--- src/rtl/sap1_controller_if.sv ---
// Bus-side signal bundle between the SAP-1 instruction register and the controller-sequencer.
// The master side supplies the opcode; the slave (controller) drives CON, T and HLT.
interface sap1_controller_if;
    logic [4:1]  OPCODE;
    logic [12:1] CON;
    logic [6:1]  T;
    logic        HLT;

    modport master (output OPCODE, input CON, input T, input HLT);
    modport slave  (input OPCODE, output CON, output T, output HLT);
endinterface

--- src/rtl/sap1_controller.sv ---
// SAP-1 controller-sequencer: six-state one-hot ring counter plus a T-state/opcode decoder
// that produces the 12-bit control word CON (Cp Ep Lm_bar CE_bar Li_bar Ei_bar La_bar Ea Su Eu Lb_bar Lo_bar).
//
// state | meaning
// T1    | fetch: PC onto bus, load MAR
// T2    | fetch: increment PC
// T3    | fetch: RAM onto bus, load IR
// T4    | execute 1 (also where HLT is detected and the ring freezes)
// T5    | execute 2
// T6    | execute 3
module sap1_controller #(
    parameter logic [3:0] OP_LDA = 4'h0,
    parameter logic [3:0] OP_ADD = 4'h1,
    parameter logic [3:0] OP_SUB = 4'h2,
    parameter logic [3:0] OP_OUT = 4'hE,
    parameter logic [3:0] OP_HLT = 4'hF
) (
    input  logic              CLK,
    input  logic              CLR,
    sap1_controller_if.slave  bus
);

    typedef enum logic [5:0] {
        ST_T1 = 6'b000001,
        ST_T2 = 6'b000010,
        ST_T3 = 6'b000100,
        ST_T4 = 6'b001000,
        ST_T5 = 6'b010000,
        ST_T6 = 6'b100000
    } state_e;

    localparam logic [12:1] CON_IDLE    = 12'h3E3;
    localparam logic [12:1] CON_FETCH1  = 12'h5E3;
    localparam logic [12:1] CON_FETCH2  = 12'hBE3;
    localparam logic [12:1] CON_FETCH3  = 12'h263;
    localparam logic [12:1] CON_IR_MAR  = 12'h1A3;
    localparam logic [12:1] CON_RAM_A   = 12'h2C3;
    localparam logic [12:1] CON_RAM_B   = 12'h2E1;
    localparam logic [12:1] CON_ALU_ADD = 12'h3C7;
    localparam logic [12:1] CON_ALU_SUB = 12'h3CF;
    localparam logic [12:1] CON_A_OUT   = 12'h3F2;

    state_e      r_state;
    logic        r_halted;
    state_e      w_next;
    logic        w_halted_next;
    logic [12:1] w_con;
    logic        w_hlt;

    always_ff @(posedge CLK) begin
        if (CLR) begin
            r_state  <= ST_T1;
            r_halted <= 1'b0;
        end else begin
            r_state  <= w_next;
            r_halted <= w_halted_next;
        end
    end

    always_comb begin
        w_next        = ST_T1;
        w_halted_next = r_halted;
        w_con         = CON_IDLE;
        w_hlt         = r_halted;

        if (r_halted) begin
            w_next = ST_T4;
        end else begin
            case (r_state)
                ST_T1: begin
                    w_next = ST_T2;
                    w_con  = CON_FETCH1;
                end
                ST_T2: begin
                    w_next = ST_T3;
                    w_con  = CON_FETCH2;
                end
                ST_T3: begin
                    w_next = ST_T4;
                    w_con  = CON_FETCH3;
                end
                ST_T4: begin
                    if (bus.OPCODE == OP_HLT) begin
                        w_next        = ST_T4;
                        w_halted_next = 1'b1;
                        w_hlt         = 1'b1;
                    end else begin
                        w_next = ST_T5;
                        if (bus.OPCODE == OP_LDA || bus.OPCODE == OP_ADD || bus.OPCODE == OP_SUB)
                            w_con = CON_IR_MAR;
                        else if (bus.OPCODE == OP_OUT)
                            w_con = CON_A_OUT;
                    end
                end
                ST_T5: begin
                    w_next = ST_T6;
                    if (bus.OPCODE == OP_LDA)
                        w_con = CON_RAM_A;
                    else if (bus.OPCODE == OP_ADD || bus.OPCODE == OP_SUB)
                        w_con = CON_RAM_B;
                end
                ST_T6: begin
                    w_next = ST_T1;
                    if (bus.OPCODE == OP_ADD)
                        w_con = CON_ALU_ADD;
                    else if (bus.OPCODE == OP_SUB)
                        w_con = CON_ALU_SUB;
                end
                // Non-one-hot (e.g. X at power-up) falls back to T1 on the next edge.
                default: begin
                    w_next = ST_T1;
                end
            endcase
        end

        if (CLR) begin
            w_con = CON_IDLE;
            w_hlt = 1'b0;
        end
    end

    assign bus.T   = r_state;
    assign bus.CON = w_con;
    assign bus.HLT = w_hlt;

endmodule
--- src/flat_wrapper.sv ---
// flat-port wrapper written by rule: the top's interface ports become plain ports
module sap1_controller_flat 
#(
    parameter logic [3:0] OP_LDA = 4'h0,
    parameter logic [3:0] OP_ADD = 4'h1,
    parameter logic [3:0] OP_SUB = 4'h2,
    parameter logic [3:0] OP_OUT = 4'hE,
    parameter logic [3:0] OP_HLT = 4'hF
)
  (CLK, CLR, bus_OPCODE, bus_CON, bus_T, bus_HLT);
  sap1_controller_if bus_i ();
  input  logic CLK;
  input  logic CLR;
  input wire logic [$bits(bus_i.OPCODE)-1:0] bus_OPCODE;
  output wire logic [$bits(bus_i.CON)-1:0] bus_CON;
  output wire logic [$bits(bus_i.T)-1:0] bus_T;
  output wire logic [$bits(bus_i.HLT)-1:0] bus_HLT;
  assign bus_i.OPCODE = bus_OPCODE;
  assign bus_CON = bus_i.CON;
  assign bus_T = bus_i.T;
  assign bus_HLT = bus_i.HLT;
  sap1_controller #(.OP_LDA(OP_LDA), .OP_ADD(OP_ADD), .OP_SUB(OP_SUB), .OP_OUT(OP_OUT), .OP_HLT(OP_HLT)) u_core (.CLK(CLK), .CLR(CLR), .bus(bus_i));
endmodule
--- config.mk ---
export PLATFORM = asap7
export DESIGN_NAME = sap1_controller_flat
export DESIGN_NICKNAME = d
export VERILOG_FILES = /design/src/rtl/sap1_controller_if.sv /design/src/rtl/sap1_controller.sv /design/src/flat_wrapper.sv
export SDC_FILE = /design/constraint.sdc
export NUM_CORES = 1
export LEC_CHECK = 0
export BUFFER_PORTS_ARGS = -buffer_cell BUFx2_ASAP7_75t_R
export CAP_MARGIN = 25
export CORE_MARGIN = 1
export CORE_UTILIZATION = 46
export CORNER = WC
export DETAILED_ROUTE_END_ITERATION = 16
export PLACE_DENSITY = 0.78
export SYNTH_ARGS = -nofsm -noshare
export SYNTH_HDL_FRONTEND = slang
export SYNTH_SLANG_ARGS = --single-unit
--- constraint.sdc ---
# times in ps, capacitances in fF
create_clock -name CLK -period 390 [get_ports CLK]
set_input_delay 78 -clock CLK [delete_from_list [all_inputs] [get_ports CLK]]
set_output_delay 78 -clock CLK [all_outputs]
set_load 1 [all_outputs]
==> results.sh, run 1 <==
export IMPL_power_share_clock_pct=19.1
export IMPL_p_total_mw=0.0748
export IMPL_crit_path_end_kind="primary output"
export IMPL_yosysMostFrequentCell="INVx1"
export IMPL_die_area_um2=44.0
export IMPL_ys_types=25
export IMPL_num_vias=1230
export IMPL_hold_path_depth=4
export IMPL_fin_crit_sh_pct=138
export IMPL_crit_family="simple AND/OR/NAND/NOR gates"
export IMPL_synth_seq_area_share_pct=20.6
export IMPL_clkTransAtPathRegs_ps=24
export IMPL_place_gp_congestion=0.502
export IMPL_row_count=16
export IMPL_power_switching_mw=0.0245
export IMPL_htreeDepth=1
export IMPL_crit_type="reg -> out"
export IMPL_finClkSkew_ps=3.42
export IMPL_clk_path_buf_depth=2
export IMPL_yosys_warnings=1
export IMPL_wl_per_cell_um=1.74
export IMPL_p_leak_nw=301
export IMPL_synth_area_leaders="DFFHQNx1 (21%), AND3x1 (7.1%), AO21x1 (6.2%)"
export IMPL_regToRegSetupSlack_ps=-2
export IMPL_cap_violations=0
export IMPL_final_nets=168
export IMPL_path_cells="BUFx3 -> AND4x2 -> AND2x2 -> OR4x1 -> OR5x2 -> BUFx3"
export IMPL_fin_crit_ps=538
export IMPL_yosysTopAreaCell="DFFHQNx1"
export IMPL_rsz0062_at_grt="yes"
export IMPL_p_sw_share_pct=32.8
export IMPL_io_buffers=24
export IMPL_synth_flop_cell="DFFHQNx1"
export IMPL_grt_pass1_vias=1184
export IMPL_synthTopCellsByCount="INVx1 (11), AND3x1 (8), AO21x1 (7), DFFHQNx1 (7), AND2x2 (6)"
export IMPL_maxSlewViolCount=0
export IMPL_crit_path_max_incr_delay_ps=99
export IMPL_rr_startpoint="u_core.bus.T[1]"
export IMPL_route_detailed_drc=0
export IMPL_violations="setup timing"
export IMPL_tightest_slew_ps=115
export IMPL_cts_sinks=7
export IMPL_synth_seq_cells=7
export IMPL_synth_area_um2=9.89
export IMPL_drt_iter0_markers=36
export IMPL_required_ps=312
export IMPL_wl_m2_um=104
export IMPL_m3_length_um=178
export IMPL_min_to="u_core.bus.T[4]"
export IMPL_p_comb_share_pct=54.1
export IMPL_status="complete, but fails checks"
export IMPL_fp_coreArea_um2=19.8
export IMPL_grt_start_max_net_pins=11
export IMPL_antenna_cells=0
export IMPL_initial_core_util_pct=49.9
export IMPL_cp_max_fo=5
export IMPL_top_level_ports=25
export IMPL_wirelength_um=336
export IMPL_ir_drop_mv=1.64
export IMPL_p_int_mw=0.0500
export IMPL_setup_viol=14
export IMPL_drt_pass1_iterations=2
export IMPL_cts_buffers=3
export IMPL_fmax_mhz=1860
export IMPL_cp_slowest_cell="DFFHQNx1"
export IMPL_grt_overflow=0
export IMPL_vias_per_cell=6.37
export IMPL_r2r_end="u_core.r_halted"
export IMPL_min_path_type="in -> reg"
export IMPL_r2r_worst_path_cells=8
export IMPL_critPathArrivalTime_ps=460
export IMPL_async_flop_share_pct=0
export IMPL_cts_root_buffer="BUFx2"
export IMPL_syn_instance_count=87
export IMPL_wl_m4_um=33
export IMPL_critical_path_buf_inv_count=2
export IMPL_syn_nets=93
export IMPL_clk_latency_ps=55
export IMPL_startpoint_type="register"
export IMPL_drive_gt1_share_pct=68.3
export IMPL_hold_start="CLR"
export IMPL_synth_top_area_share_pct=20.6
export IMPL_relSlewSlack_pct=63.9
export IMPL_post_synth_cell_area_avg_um2=0.114
export IMPL_cts_tree="built"
export IMPL_chipWidth_um=6.64
export IMPL_p_seq_share_pct=26.8
export IMPL_dp_slack_ps=-84.3
export IMPL_crit_top_cell="BUFx3"
export IMPL_power_density_nw_per_um2=4370
export IMPL_area_growth_pct=73.3
export IMPL_setup_ws_ps=-148
export IMPL_antenna_left=0
export IMPL_track_usage_pct=9.44
export IMPL_grt_pass1_wl_um=509
export IMPL_die_h_um=6.64
export IMPL_dpl_hpwl_um=207
export IMPL_final_hold_violation_count=0
export IMPL_cts_hold_buf=0
## power groups by stage
stage               logic, mW  clock network, mW  registers, mW
global placement       0.0342                  0         0.0204
detailed placement     0.0347                  0         0.0205
CTS                    0.0381             0.0140         0.0200
global route           0.0417             0.0150         0.0201
finish                 0.0405             0.0143         0.0200
floorplan              0.0230                  0         0.0195
## flip-flops by register name, summed over array words and instances (netlist names)
signal,flops
u_core.bus.T,6
u_core.r_halted,1
## worst register-to-register path, stage by stage (launching register included)
cell and delay [ps]:
DFFHQNx1 107, AND3x4 57, AND4x2 58, BUFx6f 32, INVx3 12, OA21x2 40, NOR2x1 21, BUFx3 28
BUFx3 21
## through the flow
stage	TNS, ps	hold WS, ps	cells	area [um^2]	utilization [%]
2_1_floorplan	-228	69.3	87	9.89	-
3_3_place_gp	-502	123	179	15.0	75.9
3_5_place_dp	-547	127	179	15.0	75.9
4_1_cts	-1228	94.3	190	16.8	84.5
5_1_grt	-1481	98.3	193	17.1	86.4
6_report	-1350	99.6	193	17.1	86.4
## worst max path at each step
stage / from / endpoint / cells past startpoint
after global routing: u_core.bus.T[2] / bus_CON[8] / 6
final: u_core.bus.T[2] / bus_CON[8] / 6
after detailed placement: u_core.bus.T[3] / bus_CON[8] / 7
after global placement: u_core.bus.T[3] / bus_CON[8] / 6
after floorplan: u_core.bus.T[3] / bus_CON[8] / 6
after CTS: u_core.bus.T[3] / bus_CON[8] / 6
## placed cells by master (no fill, tap or decap), drive strengths merged, types with 3 or more instances in the layout
cell / netlist / routed
OA21: 4 / 4
NOR2: 5 / 5
INV: 12 / 12
AND2: 7 / 7
AO21: 7 / 7
DFFHQN: 7 / 7
OR5: 3 / 3
BUF: 4 / 78
AND3: 9 / 9
OR3: 3 / 3
AND4: 6 / 6
AOI21: 5 / 5
AND5: 4 / 4
OR4: 3 / 3
NAND2: 3 / 3
## routing by layer
metal / GRT usage [%] / vias up / share of wire [%]
M1: - / 459 / -
M6: 0 / 0 / 0
M7: 0 / - / 0
M2: 16.6 / 627 / 31
M4: 2.55 / 30 / 9.8
M3: 21.6 / 114 / 53
M5: 4.92 / 0 / 5.7
## kinds of logic after synthesis
logic type | share of synthesized area (%)
and+or+nand+nor | 47.5
AOI/OAI and AO/OA | 16.2
buffers and inverters | 10.8
DFF | 20.6
xor gates and xnor gates | 4.87
## final cells by class
type	instances	area [um^2]
tap	32	0.933
multi-input combinational	64	7.07
sequential	7	2.04
inverter	12	0.598
fill	82	2.70
timing repair buffer	74	6.20
clock buffer	4	0.292
## timing repair
action / in CTS / in global routing
gates resized for setup: 29 / 8
setup buffers: 7 / 3
pin swaps: 9 / 4
endpoints found under the setup margin: 13 / 13
Power figures use the tool's default switching activity.
==> run 2: changes to the inputs <==
--- a/config.mk
+++ b/config.mk
@@ -13,4 +13,5 @@
 export DETAILED_ROUTE_END_ITERATION = 16
 export PLACE_DENSITY = 0.78
+export SLEW_MARGIN = 40
 export SYNTH_ARGS = -nofsm -noshare
 export SYNTH_HDL_FRONTEND = slang
==> constraint.sdc (replaced) <==
# times in ps, capacitances in fF
create_clock -name CLK -period 390 [get_ports CLK]
set_input_delay 19.5 -clock CLK [delete_from_list [all_inputs] [get_ports CLK]]
set_output_delay 19.5 -clock CLK [all_outputs]
set_load 1 [all_outputs]
==> run 2 against run 1 <==
Net effect:
- the flow still finishes with violations (setup timing)
- count of clock-buffer cells in the layout unchanged
- wire length shrank 4.2%
- sequential share of layout area increased by 0.59 points
- clock skew down 0.57 ps
- final cell count fell by 5.7%
- power down 2.1%
- critical path type unchanged
- critical path depth increased by 1
- maximum frequency increased by 13%
- die area did not move
- register-to-register slack improved by 7 ps
==> results.sh, run 2 (synthesis results as in run 1) <==
export IMPL_status="complete, but fails checks"
export IMPL_violations="setup timing"
export IMPL_setup_viol=11
export IMPL_area_growth_pct=65.2
export IMPL_fp_coreArea_um2=19.8
export IMPL_power_density_nw_per_um2=4480
export IMPL_final_common_cell="BUFx2"
export IMPL_htreeDepth=1
export IMPL_cap_violations=0
export IMPL_die_area_um2=44.0
export IMPL_initial_core_util_pct=49.9
export IMPL_fin_crit_ps=476
export IMPL_cts_buffers=3
export IMPL_crit_path_end_kind="primary output"
export IMPL_cp_slowest_cell="DFFHQNx1"
export IMPL_vias_per_cell=6.23
export IMPL_wl_m4_um=35
export IMPL_path_cells="BUFx3 -> XOR2x2 -> AND2x2 -> OA21x2 -> AO21x1 -> OR5x2 -> BUFx3"
export IMPL_crit_path_max_incr_delay_ps=92
export IMPL_rsz0062_at_grt="yes"
export IMPL_grt_start_max_net_pins=11
export IMPL_route_detailed_drc=0
export IMPL_critical_path_buf_inv_count=2
export IMPL_mostFrequentLayoutCells="BUFx2 (41), BUFx3 (20), INVx1 (8), AND3x1 (8)"
export IMPL_relSlewSlack_pct=65.0
export IMPL_cts_sinks=7
export IMPL_chipWidth_um=6.64
export IMPL_clk_latency_ps=55
export IMPL_p_leak_nw=278
export IMPL_fmax_mhz=2100
export IMPL_fillerInstances=93
export IMPL_track_usage_pct=9.22
export IMPL_crit_type="reg -> out"
export IMPL_antenna_cells=0
export IMPL_dpl_hpwl_um=199
export IMPL_finClkSkew_ps=2.85
export IMPL_final_nets=157
export IMPL_grt_pass1_vias=1088
export IMPL_io_buffers=24
export IMPL_required_ps=371
export IMPL_fin_crit_sh_pct=122
export IMPL_drive_gt1_share_pct=66.0
export IMPL_ir_drop_mv=1.50
export IMPL_clk_path_buf_depth=2
export IMPL_maxSlewViolCount=0
export IMPL_num_vias=1133
export IMPL_top_level_ports=25
export IMPL_grt_pass1_wl_um=493
export IMPL_antenna_left=0
export IMPL_final_hold_violation_count=0
export IMPL_place_gp_congestion=0.498
export IMPL_hold_path_depth=3
export IMPL_cts_tree="built"
export IMPL_final_instance_count_excl_fill=182
export IMPL_drt_pass1_iterations=3
export IMPL_die_h_um=6.64
export IMPL_critPathArrivalTime_ps=456
export IMPL_grt_overflow=0
export IMPL_m3_length_um=174
export IMPL_crit_family="simple AND/OR/NAND/NOR gates"
export IMPL_path_depth=7
export IMPL_row_count=16
export IMPL_wl_m2_um=96
export IMPL_wirelength_um=322
export IMPL_placed_cells=164
export IMPL_drt_iter0_markers=28
export IMPL_min_path_type="in -> reg"
export IMPL_cp_max_fo=3
export IMPL_holdWs_ps=13.9
export IMPL_r2r_worst_path_cells=8
export IMPL_top_layer="M5"
export IMPL_largest_register_ff_count=6
export IMPL_wl_per_cell_um=1.77
export IMPL_tightest_slew_ps=112
export IMPL_setup_ws_ps=-85.7
export IMPL_cts_root_buffer="BUFx2"
export IMPL_crit_top_cell="BUFx3"
export IMPL_startpoint_type="register"
export IMPL_clkTransAtPathRegs_ps=23
==> run 2: tightest hold or removal path, delay by kind of cell <==
family                 cells  cell delay [ps]
buffers and inverters      2               53
AO/OA/AOI/OAI              1               16
==> run 2: layout make-up <==
cell class                 count  area, um^2  area share [%]
clock buffer                   4       0.292            1.79
timing repair buffer          63        5.32            32.6
tap                           32       0.933            5.71
multi-input combinational     64        7.13            43.7
inverter                      12       0.612            3.75
sequential                     7        2.04            12.5
==> run 2: what timing repair did <==
| item | CTS | global route |
|---|---|---|
| setup endpoints to repair | 12 | 11 |
| endpoints found under the hold margin | 1 | 0 |
| pin swaps | 15 | 2 |
| hold buffers | 1 | 0 |
| setup buffers | 11 | 3 |
| gates resized for setup | 24 | 6 |
==> run 2: through the flow <==
stage	TNS, ps	setup slack (ps)	instance area (um^2)	total power [mW]	util (%)
after floorplan	0	8.09	9.89	0.0425	-
after global placement	-66.5	-19.4	14.0	0.0537	70.4
after detailed placement	-88.3	-24.6	14.0	0.0542	70.4
after CTS	-481	-80.3	16.1	0.0719	81.0
after global routing	-688	-93.0	16.3	0.0751	82.4
final	-582	-85.7	16.3	0.0732	82.4
==> run 2: final timing paths <==
kind | start | endpoint | slack (ps)
worst min register to register | u_core.r_halted | u_core.bus.T[1] | 108
worst max-delay path | u_core.bus.T[5] | bus_CON[9] | -86
worst min-delay path | CLR | u_core.bus.T[4] | 14
worst max register to register | u_core.bus.T[1] | u_core.bus.T[4] | 5
==> run 2: routing by layer <==
layer | track usage (%) | vias to the layer above
M7 | 0 | -
M5 | 3.61 | 0
M3 | 22.5 | 81
M4 | 2.35 | 20
M2 | 15.8 | 595
M6 | 0 | 0
M1 | - | 437
==> run 2: where the power goes <==
group	internal, mW	switching, mW
Combinational	0.0226	0.0163
Sequential	0.0185	0.00131
Clock	0.00802	0.00628
Total	0.0490	0.0239
